==> src/rtl/instruction_fetch_pkg.sv <==
// instruction_fetch_pkg: shared IF-stage state type, bubble instruction and PC width.
package instruction_fetch_pkg;
  localparam int PC_W = 32;
  localparam logic [31:0] NOP_INSTR = 32'h0000_0013;
  typedef enum logic [1:0] {BOOT, FETCH, DISCARD} if_state_t;
  function automatic logic [PC_W-1:0] pc_inc(input logic [PC_W-1:0] p);
    return p + PC_W'(4);
  endfunction
endpackage

==> src/rtl/instruction_fetch_ifid_register.sv <==
// ifid_register: IF/ID pipeline register plus one-entry hold buffer for words completed under stall.
module ifid_register
  import instruction_fetch_pkg::*;
#(
  parameter logic [31:0] NOP_INSTR = instruction_fetch_pkg::NOP_INSTR
) (
  input  logic            clk,
  input  logic            rst,
  input  logic            stall,
  input  logic            flush,
  input  logic            capture,
  input  logic [31:0]     word,
  input  logic [PC_W-1:0] word_pc,
  output logic [31:0]     instruction,
  output logic [PC_W-1:0] pc_out,
  output logic [PC_W-1:0] pc_plus4,
  output logic            valid,
  output logic            hold_full
);
  logic [31:0]     hold_word;
  logic [PC_W-1:0] hold_pc;
  always_ff @(posedge clk) begin
    if (rst) begin
      instruction <= NOP_INSTR;
      pc_out      <= '0;
      valid       <= 1'b0;
      hold_full   <= 1'b0;
      hold_word   <= NOP_INSTR;
      hold_pc     <= '0;
    end else if (flush) begin
      instruction <= NOP_INSTR;
      valid       <= 1'b0;
      hold_full   <= 1'b0;
    end else if (stall) begin
      if (capture) begin
        hold_word <= word;
        hold_pc   <= word_pc;
        hold_full <= 1'b1;
      end
    end else if (hold_full) begin
      instruction <= hold_word;
      pc_out      <= hold_pc;
      valid       <= 1'b1;
      hold_full   <= 1'b0;
    end else if (capture) begin
      instruction <= word;
      pc_out      <= word_pc;
      valid       <= 1'b1;
    end else begin
      instruction <= NOP_INSTR;
      valid       <= 1'b0;
    end
  end
  assign pc_plus4 = pc_inc(pc_out);
endmodule

==> src/rtl/instruction_fetch.sv <==
// instruction_fetch: IF stage with BOOT/FETCH/DISCARD fetch FSM, PC and redirect handling.
// Optional IF_MISALIGN_CHECK_EN flags redirects whose target is not word aligned.
module instruction_fetch
  import instruction_fetch_pkg::*;
#(
  parameter logic [31:0] RESET_PC  = 32'h0000_0000,
  parameter logic [31:0] NOP_INSTR = instruction_fetch_pkg::NOP_INSTR
) (
  input  logic            CLK,
  input  logic            RESET,
  input  logic            STALL,
  input  logic            FLUSH,
  input  logic [PC_W-1:0] BRANCH_TARGET,
  output logic            IMEM_READ,
  output logic [PC_W-1:0] IMEM_ADDRESS,
  input  logic [31:0]     IMEM_READDATA,
  input  logic            IMEM_BUSYWAIT,
  output logic [31:0]     INSTRUCTION,
  output logic [PC_W-1:0] PC_OUT,
  output logic [PC_W-1:0] PC_PLUS4_OUT,
  output logic            VALID_OUT,
  output logic            MISALIGNED_FAULT
);
  if_state_t       state, state_next;
  logic [PC_W-1:0] pc, pc_next, addr, addr_next, target;
  logic            hold_full, done, busy_read;
  assign target    = {BRANCH_TARGET[PC_W-1:2], 2'b00};
  assign IMEM_READ = (state == FETCH && !hold_full) || state == DISCARD;
  assign busy_read = IMEM_READ && IMEM_BUSYWAIT;
  assign done      = state == FETCH && IMEM_READ && !IMEM_BUSYWAIT && !FLUSH;
  // The address bus only moves once the outstanding read has completed.
  always_comb begin
    pc_next    = FLUSH ? target : done ? pc_inc(pc) : pc;
    state_next = busy_read ? (FLUSH ? DISCARD : state) : FETCH;
    addr_next  = state_next == DISCARD ? addr : pc_next;
  end
  always_ff @(posedge CLK) begin
    if (RESET) begin
      state <= BOOT;
      pc    <= RESET_PC;
      addr  <= RESET_PC;
    end else begin
      state <= state_next;
      pc    <= pc_next;
      addr  <= addr_next;
    end
  end
  assign IMEM_ADDRESS = addr;
`ifdef IF_MISALIGN_CHECK_EN
  always_ff @(posedge CLK) begin
    if (RESET) MISALIGNED_FAULT <= 1'b0;
    else if (FLUSH && |BRANCH_TARGET[1:0]) MISALIGNED_FAULT <= 1'b1;
  end
`else
  logic unused_target_lsbs;
  assign unused_target_lsbs = ^BRANCH_TARGET[1:0];
  assign MISALIGNED_FAULT   = 1'b0;
`endif
  ifid_register #(.NOP_INSTR(NOP_INSTR)) u_ifid (
    .clk        (CLK),
    .rst        (RESET),
    .stall      (STALL),
    .flush      (FLUSH),
    .capture    (done),
    .word       (IMEM_READDATA),
    .word_pc    (addr),
    .instruction(INSTRUCTION),
    .pc_out     (PC_OUT),
    .pc_plus4   (PC_PLUS4_OUT),
    .valid      (VALID_OUT),
    .hold_full  (hold_full)
  );
endmodule

==> config.mk <==
export PLATFORM = asap7
export DESIGN_NAME = instruction_fetch
export DESIGN_NICKNAME = d
export VERILOG_FILES = /design/src/rtl/instruction_fetch_pkg.sv /design/src/rtl/instruction_fetch_ifid_register.sv /design/src/rtl/instruction_fetch.sv
export SDC_FILE = /design/constraint.sdc
export NUM_CORES = 1
export LEC_CHECK = 0
export ABC_AREA = 1
export BUFFER_PORTS_ARGS = -buffer_cell BUFx4_ASAP7_75t_R
export CORE_ASPECT_RATIO = 1.75
export CORE_UTILIZATION = 45
export CORNER = BC
export CTS_BUF_LIST = BUFx8_ASAP7_75t_R
export CTS_CLUSTER_DIAMETER = 20
export DETAILED_ROUTE_END_ITERATION = 16
export PLACE_DENSITY = 0.75
export SLEW_MARGIN = 30
export SYNTH_ARGS = -nofsm -noshare
export SYNTH_HDL_FRONTEND = slang
export SYNTH_SLANG_ARGS = --single-unit
==> constraint.sdc <==
# times in ps, capacitances in fF
create_clock -name CLK -period 210 [get_ports CLK]
set_input_delay 21 -clock CLK [delete_from_list [all_inputs] [get_ports CLK]]
set_output_delay 21 -clock CLK [all_outputs]
set_load 2 [all_outputs]
# [After elaboration in Yosys (flattened, before gate mapping)]
# Index checks and enable logic that the tools add are counted.
[word_totals] input_bits=69 ram_bits=0 latch_bits=0 regBits=196 rom_bits=0 elab_cells=40 memories=0
[classes] muxes=10 eq_ne=3 shift=0 n_div=0 add_sub_neg=2 n_reduce_logical=14 n_mul=0 magnitude_cmp=0 bitwise_logic=2
[ops] operator="$mux W32" n=6
[ops] operator="$add A32 B3 Y32 const B" n=2
[ops] operator="$reduce_and A3 Y1" n=2
[ops] operator="$logic_and A1 B1 Y1" n=5
[ops] operator="$eq A2 B2 Y1 const B" n=2
[ops] operator="$mux W2" n=2
[ops] operator="$logic_not A1 Y1" n=3
[ops] operator="$reduce_or A3 Y1" n=1
[ops] operator="$eq A2 B1 Y1 const B" n=1
[ops] operator="$mux W1" n=2
[ops] operator="$not A1 Y1" n=2
[ops] operator="$reduce_bool A2 Y1" n=1
[ops] operator="$reduce_or A2 Y1" n=1
[ops] operator="$logic_or A1 B1 Y1" n=1

# [Longest topological paths before layout]
# Gate-level depths: netlist (run 1).
[logic_depth] depth_word=8 depth_mapped=10 mapped_depth_nobuf=10

# [Cells and area by module]
# A second synthesis (run 1) with hierarchy kept.
[unflattened] cells_unflattened=1242 hier_area_um2=158.747
[by_module_without_submodules] module="ifid_register" cells_per_inst=810 area_each_um2=104.028 n_inst=1
[by_module_without_submodules] module="instruction_fetch" cells_per_inst=432 area_each_um2=54.719 n_inst=1

# [Worst setup path after synthesis (run 1)]
# OpenSTA, ideal clock, no wires.
[synth_timing] path_type="register -> output" from="register u_ifid.pc_out[2]" to="output port PC_PLUS4_OUT[27]" arrival_ps=195.1 required_ps=189.0 path_slack_ps=-6.1 path_stages_with_launch=10 cell_sequence="DFFHQNx1 -> NOR2x2 -> NAND2x2 -> NOR2x2 -> AND3x1 -> AND2x4 -> NAND2x2 -> NOR2x2 -> NAND2x1 -> XOR2x2"
[synth_via] elab_chain_cells=1
[synth_lines] element="start, declared" line="instruction_fetch_ifid_register.sv:15" text="output logic [PC_W-1:0] pc_out,"
[synth_lines] element="start signal, assigned" line="instruction_fetch_ifid_register.sv:42" text="pc_out <= hold_pc;"
[synth_lines] element="start signal, assigned" line="instruction_fetch_ifid_register.sv:47" text="pc_out <= word_pc;"
[synth_lines] element="$add A32 B3 Y32" line="instruction_fetch_pkg.sv:7" text="return p + PC_W'(4);"
[synth_lines] element="end, declared" line="instruction_fetch.sv:20" text="output logic [PC_W-1:0] PC_PLUS4_OUT,"
# Every way passes these cells.

# [Final worst setup path (run 1)]
# Same ends and word-level chain as after synthesis.

==> key figures, run 1 <==
Clock tree
  – Clk pin slew, worst setup/hold paths: 15 ps
  – Number of clock sinks seen by CTS: 196
  – Clock insertion delay at the later pin of the skew report: 50 ps
  – Buffer depth of the longest clock path: 2
  – Level count of the clock H-tree: 4
  – Clock tree from TritonCTS: built
  – Clock root buffer: BUFx8_ASAP7_75t_R
  – Total clock buffers created by CTS: 17

Place
  – Cell Count Post-Placement: 1486
  – Total of buffers placed on input and output ports: 196
  – Post-detailed-placement cell area: 173 um2
  – Gpl congestion: 0.550
  – Detailed placer's ending HPWL: 2460 um

Detailed routing
  – Post-route antenna net violation count: 0
  – TritonRoute pass-1 iters: 4
  – Vias post-DR: 10600
  – Routed len/inst: 2.04 um
  – Average via count per standard cell: 6.61
  – Final Routed Wirelength: 3260 um
  – Post-detailed-route DRC marker count: 0
  – DRC marker count from the first detailed-route iteration: 162

Power and ir drop
  – Leakage power figure: 123 nW
  – Power density over the cells: 16600 nW/um2
  – Maximum vdd drop: 5.99 mV
  – Power after layout: 3.08 mW

Synthesis
  – Number of warnings issued by yosys: 1
  – Post-synthesis cell area: 147 um2
  – Syn nets: 1191
  – Post-Syn Instances: 1122
  – Avg Inst Size Synth: 0.131 um2
  – Total of flip-flops plus latches after synthesis: 196
  – Sequential-to-total area share from yosys stat: 38.9%
  – Unique masters post-synth: 42

Flow run
  – Maximum capacitance violations: 0

Timing
  – Setup Viol. Count Final: 26
  – Final hold viol count: 0
  – Tcrit/Tclk final: 127%
  – Final Skew: 3.88 ps
  – Max Freq: 3760 MHz
  – Clock period minus final worst setup slack: 266 ps
  – Transition time of the tightest slew-check pin: 203 ps
  – Worst slew slack as a fraction of its limit: 36.6%
  – Count of pins over their slew limit: 0
  – RSZ-0062 raised after global routing: true
  – Min setup slack post-route: -56.0 ps

GRT
  – First-pass GRT wire length: 5060 um
  – GR Overflow Total: 0
  – Number of global-route vias before repair: 9907
  – Largest net degree at the start of global routing: 65
  – Total track usage: 9.77%

Worst setup path
  – Cell-by-cell listing of the critical path: NOR2x2 -> NAND2x2 -> NOR2x2 -> AND3x2 -> AND2x4 -> NAND2x2 -> NOR2x2 -> NAND2x1 -> XOR2x2 -> BUFx4
  – R2r setup slk: 2 ps
  – Data required time of the worst path: 189 ps
  – Highest cell delay on the worst timing path: 47 ps
  – Sort of element at the end of the critical path: output port
  – Most used cell along the critical path: NOR2x2_ASAP7_75t_R
  – Startpoint kind of the worst setup timing path: register
  – Buffer and inverter count on the worst path: 1
  – Family with the most delay on the worst path: simple AND/OR/NAND/NOR gates
  – Largest fanout of any net on the critical path: 3
  – Cell type of the slowest stage on the worst timing path: DFFHQNx2_ASAP7_75t_R
  – Arrival @ worst endpoint: 245 ps
  – Worst setup path class: register to output port

Cells and area
  – Final instance area: 185 um2
  – Fraction of layout instances using a drive strength above 1: 46.9%
  – Final cell count without fillers: 1601
  – Number of antenna repair diodes: 0
  – Area grow syn2layout: 26.1%
  – Post-layout nets: 1482

Worst hold path
  – Tightest Hold Check Type: primary input to register

Floorplanning
  – Die width: 15.7 um
  – Die span in y: 25.9 um
  – Area inside the core boundary: 323 um2
  – Initial cell density of the core: 45.4%
  – Total die area: 405 um2
  – Cell row count: 88
  – # IOs: 200

Outcome
  – Violations in the final reports: setup timing
  – Result of the run: complete, but fails checks
## kinds of logic (layout without fill, tap and decap cells)
family	after synthesis	count (layout)	share of synthesized area, %
AOI/OAI and AO/OA	348	348	26.8
xor gates and xnor gates	43	43	4.72
buffers and inverters	230	533	9.00
DFF	196	196	38.9
other	1	1	0.0298
and+or+nand+nor	304	304	20.5
## power by group
part	leakage (nW)	switching (mW)	total (mW)	internal [mW]
combinational	87.8	0.271	0.562	0.291
clock	3.74	0.524	0.986	0.461
sequential	32.0	0.0442	1.53	1.49
total	123	0.839	3.08	2.24
## Yosys cell counts, drive strengths merged
library cell / instances / share of area (%)
DFFHQN: 196 / 39
INV: 156 / 4.8
NAND2: 126 / 8.1
OA21: 105 / 7.3
NOR2: 96 / 6.0
BUF: 74 / 4.2
OA211: 63 / 5.0
AOI21: 55 / 4.4
AO21: 39 / 2.3
AND2: 33 / 2.0
XOR2: 33 / 3.6
OAI21: 32 / 2.5
AO221: 29 / 2.9
AND3: 16 / 1.0
OAI22: 14 / 1.4
NAND3: 10 / 1.3
XNOR2: 10 / 1.1
NOR3: 8 / 0.96
AND4: 6 / 0.42
AOI22: 6 / 0.60
AND5: 5 / 0.40
AO32: 3 / 0.24
AO22: 2 / 0.18
OR2: 2 / 0.12
OR3: 1 / 0.060
OR4: 1 / 0.069
TIELO: 1 / 0.030
## final cells by class
type	count	area (um2)
Clock buffer	20	3.50
Clock inverter	11	1.36
Fill cell	1628	138
Inverter	156	7.01
Multi-Input combinational cell	695	77.3
Sequential cell	196	57.2
Tap cell	176	5.13
Tie cell	1	0.0437
Timing Repair Buffer	346	33.7
## cells in the final DEF (no fill, tap or decap), types with 6 or more instances in the layout
| master | n |
|---|---|
| BUFx4_ASAP7_75t_R | 193 |
| DFFHQNx1_ASAP7_75t_R | 192 |
| INVx1_ASAP7_75t_R | 150 |
| NAND2x1_ASAP7_75t_R | 108 |
| OA21x2_ASAP7_75t_R | 105 |
| NOR2x1_ASAP7_75t_R | 86 |
| BUFx2_ASAP7_75t_R | 71 |
| OA211x2_ASAP7_75t_R | 63 |
| AOI21x1_ASAP7_75t_R | 55 |
| BUFx3_ASAP7_75t_R | 54 |
| AO21x1_ASAP7_75t_R | 38 |
| XOR2x2_ASAP7_75t_R | 32 |
| OAI21x1_ASAP7_75t_R | 32 |
| AND2x2_ASAP7_75t_R | 31 |
| AO221x1_ASAP7_75t_R | 29 |
| BUFx6f_ASAP7_75t_R | 25 |
| BUFx8_ASAP7_75t_R | 20 |
| NAND2x2_ASAP7_75t_R | 18 |
| OAI22x1_ASAP7_75t_R | 14 |
| AND3x1_ASAP7_75t_R | 13 |
| NOR2x2_ASAP7_75t_R | 10 |
| XNOR2x2_ASAP7_75t_R | 9 |
| NAND3x1_ASAP7_75t_R | 7 |
| AND4x1_ASAP7_75t_R | 6 |
| INVx4_ASAP7_75t_R | 6 |
| AOI22x1_ASAP7_75t_R | 6 |
## worst min-delay path: stages
cell and delay (ps):
BUFx2_ASAP7_75t_R 10, BUFx4_ASAP7_75t_R 17, AOI22x1_ASAP7_75t_R 9, OAI22x1_ASAP7_75t_R 7
## sequential cells by signal (all words and copies together) (netlist names)
signal              flops
u_ifid.instruction     32
state                   2
u_ifid.hold_full        1
u_ifid.hold_pc         32
pc                     32
u_ifid.hold_word       32
u_ifid.valid            1
u_ifid.pc_out          32
IMEM_ADDRESS           32
## per-stage QoR
stage / setup WS, ps / hold slack [ps] / utilization, % / TNS, ps
final: -56.0 / 2.96 / 57.3 / -1130
after floorplan: 1.06 / 25.3 / - / 0
after CTS: -60.8 / 0.0134 / 56.5 / -1236
after global routing: -67.3 / 0.114 / 57.3 / -1419
after detailed placement: -13.7 / 34.3 / 53.4 / -102
after global placement: -12.9 / 33.9 / 53.4 / -92.3
## timing repair
| action | CTS | global route |
|---|---|---|
| endpoints found under the setup margin | 30 | 63 |
| setup buffers | 0 | 13 |
| resized for setup | 5 | 21 |
| pin swaps | 3 | 10 |
| endpoints found under the hold margin | 63 | 5 |
| hold buffers | 66 | 5 |
## worst paths after layout
kind	depth (start not counted)	from	end
max	10	u_ifid.pc_out[2]$_SDFFE_PP0P_	PC_PLUS4_OUT[27]
max reg2reg	9	state[1]$_SDFF_PP0_	pc[17]$_SDFF_PP0_
min reg2reg	1	u_ifid.hold_word[4]$_SDFFE_PP1P_	u_ifid.hold_word[4]$_SDFFE_PP1P_
min	4	BRANCH_TARGET[5]	IMEM_ADDRESS[5]$_SDFFE_PP0N_
## metal layers
metal / up-vias / track usage, % / routed length (um)
M7: - / 0 / 0
M6: 0 / 0 / 0
M5: 4 / 2.47 / 87
M4: 93 / 2.89 / 260
M3: 519 / 21.0 / 1700
M2: 5684 / 20.8 / 1220
M1: 4279 / - / -
No activity file was read; power rests on OpenSTA's default activity.
==> inputs of run 2 (changes only) <==
--- a/config.mk
+++ b/config.mk
@@ -13,6 +13,7 @@
 export CTS_BUF_LIST = BUFx8_ASAP7_75t_R
 export CTS_CLUSTER_DIAMETER = 20
 export DETAILED_ROUTE_END_ITERATION = 16
+export MAX_ROUTING_LAYER = M5
 export PLACE_DENSITY = 0.75
 export SLEW_MARGIN = 30
 export SYNTH_ARGS = -nofsm -noshare
==> key figures, run 2 (synthesis gave the netlist of run 1 again) <==
Detailed routing
  – TritonRoute pass-1 iters: 4
  – Post-route antenna net violation count: 0
  – Routed len/inst: 2.01 um
  – Average via count per standard cell: 6.51
  – Post-detailed-route DRC marker count: 0
  – DRT M2 WL: 1240 um
  – Vias post-DR: 10600
  – M3 routed wirelength: 1680 um
  – M4 routed wirelength: 248 um
  – Final Routed Wirelength: 3270 um
  – DRC marker count from the first detailed-route iteration: 236

Place
  – Total of buffers placed on input and output ports: 196
  – Pre-CTS setup slack: -13.9 ps
  – Post-detailed-placement cell area: 173 um2
  – Detailed placer's ending HPWL: 2450 um
  – Gpl congestion: 0.594

Floorplanning
  – # IOs: 200
  – Die span in y: 25.9 um
  – Die width: 15.7 um
  – Area inside the core boundary: 323 um2
  – Cell row count: 88
  – Initial cell density of the core: 45.4%
  – Total die area: 405 um2

Cells and area
  – Fraction of layout instances using a drive strength above 1: 47.9%
  – Post-layout nets: 1501
  – Area grow syn2layout: 27.4%
  – Fraction of the core area covered by cells at the end of the flow: 57.8%
  – Fill cells: 1582
  – Number of antenna repair diodes: 0
  – Final instance area: 187 um2
  – Most frequent cells in the layout: DFFHQNx1_ASAP7_75t_R (193), BUFx4_ASAP7_75t_R (193), INVx1_ASAP7_75t_R (148)

Clock tree
  – Clk pin slew, worst setup/hold paths: 16 ps
  – Total clock buffers created by CTS: 17
  – Clock root buffer: BUFx8_ASAP7_75t_R
  – Clock insertion delay at the later pin of the skew report: 52 ps
  – Buffer depth of the longest clock path: 2
  – Level count of the clock H-tree: 4
  – Number of clock sinks seen by CTS: 196
  – Clock tree from TritonCTS: built

Outcome
  – Violations in the final reports: setup timing
  – Result of the run: complete, but fails checks

Timing
  – Transition time of the tightest slew-check pin: 196 ps
  – Worst slew slack as a fraction of its limit: 38.7%
  – Final hold viol count: 0
  – Clock period minus final worst setup slack: 267 ps
  – Max Freq: 3740 MHz
  – Final setup TNS: -1164 ps
  – Setup Viol. Count Final: 26
  – Min setup slack post-route: -57.4 ps
  – Tcrit/Tclk final: 127%
  – Final Skew: 5.83 ps
  – Count of pins over their slew limit: 0
  – RSZ-0062 raised after global routing: true

GRT
  – Most heavily used metal layer in global routing: M2
  – M3 Track Usage GR: 21.1%
  – Grt M4 use: 2.58%
  – Global Route M2 Usage: 21.2%
  – Number of global-route vias before repair: 10100
  – GR Overflow Total: 0
  – Largest net degree at the start of global routing: 65
  – First-pass GRT wire length: 5100 um
  – Total track usage: 12.8%

Worst setup path
  – Startpoint kind of the worst setup timing path: register
  – Arrival @ worst endpoint: 246 ps
  – Data required time of the worst path: 189 ps
  – Worst setup path class: register to output port
  – Largest fanout of any net on the critical path: 3
  – Sort of element at the end of the critical path: output port
  – R2r setup slk: 2 ps

Worst hold path
  – Tightest Hold Check Type: primary input to register

Power and ir drop
  – Power after layout: 3.11 mW
  – Power density over the cells: 16600 nW/um2
  – Maximum vdd drop: 6.07 mV
  – Leakage power figure: 125 nW

Flow run
  – Maximum capacitance violations: 0
==> run 2: final timing paths <==
kind	startpoint	end	cells past startpoint
worst max-delay path	u_ifid.pc_out[2]$_SDFFE_PP0P_	PC_PLUS4_OUT[27]	10
worst min-delay path	BRANCH_TARGET[21]	IMEM_ADDRESS[21]$_SDFFE_PP0N_	4
worst max register to register	u_ifid.hold_full$_SDFFE_PP0P_	pc[21]$_SDFF_PP0_	9
worst min register to register	u_ifid.hold_word[4]$_SDFFE_PP1P_	u_ifid.hold_word[4]$_SDFFE_PP1P_	1
==> run 2: timing repair <==
item,in CTS,in global routing
hold buffers,79,5
hold endpoints to repair,73,5
setup endpoints to repair,31,72
setup buffers,1,15
gates resized for setup,4,26
pin swaps,3,12
gates cloned,0,2
==> run 2: report_power, final <==
group	internal, mW	switching, mW
registers	1.48	0.0444
clock network	0.441	0.570
logic	0.297	0.273
total	2.22	0.887
==> run 2: final cells by class <==
type                            instances  area (um2)  share of cell area (%)
Multi-Input combinational cell        695        77.4                    41.4
Sequential cell                       196        57.2                    30.6
Timing Repair Buffer                  365        35.1                    18.8
Inverter                              156        7.03                    3.76
Tap cell                              176        5.13                    2.74
Clock buffer                           18        3.15                    1.68
Clock inverter                         14        1.90                    1.01
Tie cell                                1      0.0437                  0.0234
==> run 2: per-stage QoR <==
step | hold WS, ps | std cells
global placement | 33.8 | 1487
detailed placement | 34.2 | 1487
finish | 2.27 | 1621
CTS | 0.0339 | 1599
floorplan | 25.3 | 1122
global route | 0.141 | 1621
==> run 2: per-layer routing <==
metal  share of wire [%]  vias to the layer above
M3                    52                      527
M6                     0                        0
M7                     0                        -
M1                     -                     4317
M5                   2.9                        0
M4                   7.6                       96
M2                    38                     5615
==> run 2: worst max-delay path, stage by stage, from the launching register on <==
cell and delay, ps:
DFFHQNx2_ASAP7_75t_R 47, NOR2x2_ASAP7_75t_R 12, NAND2x2_ASAP7_75t_R 10, NOR2x2_ASAP7_75t_R 10, AND3x2_ASAP7_75t_R 26, AND2x4_ASAP7_75t_R 17, NAND2x2_ASAP7_75t_R 8, NOR2x2_ASAP7_75t_R 12
NAND2x1_ASAP7_75t_R 8, XOR2x2_ASAP7_75t_R 24, BUFx4_ASAP7_75t_R 18
==> inputs of run 3 (changes only) <==
--- a/config.mk
+++ b/config.mk
@@ -14,7 +14,7 @@
 export CTS_CLUSTER_DIAMETER = 20
 export DETAILED_ROUTE_END_ITERATION = 16
 export MAX_ROUTING_LAYER = M5
-export PLACE_DENSITY = 0.75
+export PLACE_DENSITY = 0.73
 export SLEW_MARGIN = 30
 export SYNTH_ARGS = -nofsm -noshare
 export SYNTH_HDL_FRONTEND = slang
==> constraint.sdc (replaced) <==
# times in ps, capacitances in fF
create_clock -name CLK -period 320 [get_ports CLK]
set_input_delay 64 -clock CLK [delete_from_list [all_inputs] [get_ports CLK]]
set_output_delay 64 -clock CLK [all_outputs]
set_load 2 [all_outputs]
==> key figures, run 3 (synthesis gave the netlist of run 1 again) <==
Outcome
  – Result of the run: finished clean

Detailed routing
  – Post-route antenna net violation count: 0
  – Routed len/inst: 2.15 um
  – M3 routed wirelength: 1630 um
  – TritonRoute pass-1 iters: 5
  – Average via count per standard cell: 6.75
  – Post-detailed-route DRC marker count: 0
  – DRT M2 WL: 1230 um
  – Final Routed Wirelength: 3200 um
  – Vias post-DR: 10000
  – DRC marker count from the first detailed-route iteration: 183
  – M4 routed wirelength: 250 um

Worst setup path
  – Startpoint kind of the worst setup timing path: register
  – Worst setup path class: register to output port
  – Largest fanout of any net on the critical path: 4
  – Data required time of the worst path: 256 ps
  – Arrival @ worst endpoint: 252 ps
  – Cell type of the slowest stage on the worst timing path: DFFHQNx2_ASAP7_75t_R
  – Highest cell delay on the worst timing path: 47 ps
  – R2r setup slk: 73 ps
  – Sort of element at the end of the critical path: output port
  – Cell-by-cell listing of the critical path: NOR2x2 -> NAND2x2 -> NOR2x2 -> AND3x4 -> AND2x4 -> BUFx3 -> NAND2x2 -> NOR2x1 -> XOR2x2 -> BUFx4

GRT
  – GR Overflow Total: 0
  – Total track usage: 12.5%
  – First-pass GRT wire length: 4940 um
  – Number of global-route vias before repair: 9306
  – Largest net degree at the start of global routing: 66

Timing
  – Final hold viol count: 0
  – Count of pins over their slew limit: 0
  – Worst slew slack as a fraction of its limit: 46.7%
  – Transition time of the tightest slew-check pin: 170 ps
  – Setup Viol. Count Final: 0
  – RSZ-0062 raised after global routing: true
  – Min setup slack post-route: 3.67 ps
  – Tcrit/Tclk final: 98.9%
  – Max Freq: 3160 MHz
  – Clock period minus final worst setup slack: 316 ps
  – Final Skew: 4.43 ps

Cells and area
  – Fraction of the core area covered by cells at the end of the flow: 54.2%
  – Number of antenna repair diodes: 0
  – Area grow syn2layout: 19.2%
  – Final cell count without fillers: 1489
  – Most common library cell in the layout ignoring fill and taps: DFFHQNx1_ASAP7_75t_R
  – Fraction of layout instances using a drive strength above 1: 42.0%
  – Post-layout nets: 1369
  – Most frequent cells in the layout: DFFHQNx1_ASAP7_75t_R (194), BUFx4_ASAP7_75t_R (191), INVx1_ASAP7_75t_R (149)

Floorplanning
  – # IOs: 200
  – Cell row count: 88
  – Total die area: 405 um2
  – Die span in y: 25.9 um
  – Die width: 15.7 um
  – Area inside the core boundary: 323 um2
  – Initial cell density of the core: 45.4%

Clock tree
  – Buffer depth of the longest clock path: 2
  – Level count of the clock H-tree: 4
  – Clock insertion delay at the later pin of the skew report: 50 ps
  – Number of clock sinks seen by CTS: 196
  – Total clock buffers created by CTS: 17
  – Clk pin slew, worst setup/hold paths: 16 ps
  – Clock tree from TritonCTS: built
  – CTS Hold Buffers Added: 0
  – Clock root buffer: BUFx8_ASAP7_75t_R

Power and ir drop
  – Combinational share of power: 16.5%
  – Seq pwr share: 50.1%
  – Internal power: 1.43 mW
  – Proportion of total power due to net switching: 28.7%
  – Power after layout: 2.01 mW
  – Net Switching: 0.576 mW
  – Clock power frac: 33.3%
  – Power density over the cells: 11500 nW/um2
  – Leakage power figure: 113 nW
  – Maximum vdd drop: 4.86 mV

Place
  – Gpl congestion: 0.600
  – Detailed placer's ending HPWL: 2410 um
  – Total of buffers placed on input and output ports: 196
  – Cell Count Post-Placement: 1442
  – Pre-CTS setup slack: 34.0 ps

Worst hold path
  – Tightest Hold Check Type: primary input to register

Flow run
  – Maximum capacitance violations: 0
-- run 3: area by class of cell --
class	instances	area (um2)
Sequential cell	196	57.2
Timing Repair Buffer	233	23.6
Clock buffer	18	3.15
Inverter	156	6.98
Tap cell	176	5.13
Tie cell	1	0.0437
Fill cell	1673	148
Clock inverter	14	2.27
Multi-Input combinational cell	695	76.7
-- run 3: metrics by stage --
step	cell area, um2	hold WS (ps)	setup TNS [ps]
6_report	175	32.6	0
5_1_grt	175	27.5	-49.1
4_1_cts	175	29.3	-14.9
3_5_place_dp	168	34.6	0
3_3_place_gp	168	33.9	0
2_1_floorplan	147	33.2	0
-- run 3: final timing paths --
check / from / cells past startpoint / end
worst min-delay path: IMEM_READDATA[18] / 2 / u_ifid.hold_word[18]$_SDFFE_PP0P_
worst max-delay path: u_ifid.pc_out[2]$_SDFFE_PP0P_ / 10 / PC_PLUS4_OUT[31]
worst min register to register: u_ifid.hold_word[1]$_SDFFE_PP1P_ / 1 / u_ifid.hold_word[1]$_SDFFE_PP1P_
worst max register to register: state[1]$_SDFF_PP0_ / 7 / u_ifid.hold_pc[3]$_SDFFE_PP0P_
-- run 3: metal layers --
metal  up-vias  GRT usage [%]  share of wire [%]
M1        4056              -                  -
M2        5364           21.4                 38
M3         533           20.2                 51
M4          96           2.47                7.8
M5           0           2.46                3.0
M6           0              -                  0
M7           -              -                  0
-- run 3: power by group through the flow --
| stage | clock network (mW) | registers [mW] | logic, mW |
|---|---|---|---|
| after floorplan | 0 | 1.03 | 0.235 |
| after global routing | 0.701 | 1.01 | 0.347 |
| after global placement | 0 | 1.04 | 0.330 |
| after CTS | 0.674 | 1.01 | 0.333 |
| after detailed placement | 0 | 1.04 | 0.331 |
| final | 0.669 | 1.00 | 0.332 |
-- run 3: worst max-delay path: cells and delay by family, from the launching register on --
family / cells / cell delay (ps)
xor gates and xnor gates: 1 / 24
buffers and inverters: 2 / 33
DFF: 1 / 47
and+or+nand+nor: 7 / 94
-- run 3: timing repair --
action	CTS	global route
resized for setup	14	2
pin swaps	5	5
endpoints found under the setup margin	15	13
gates cloned	0	0
setup buffers	9	6
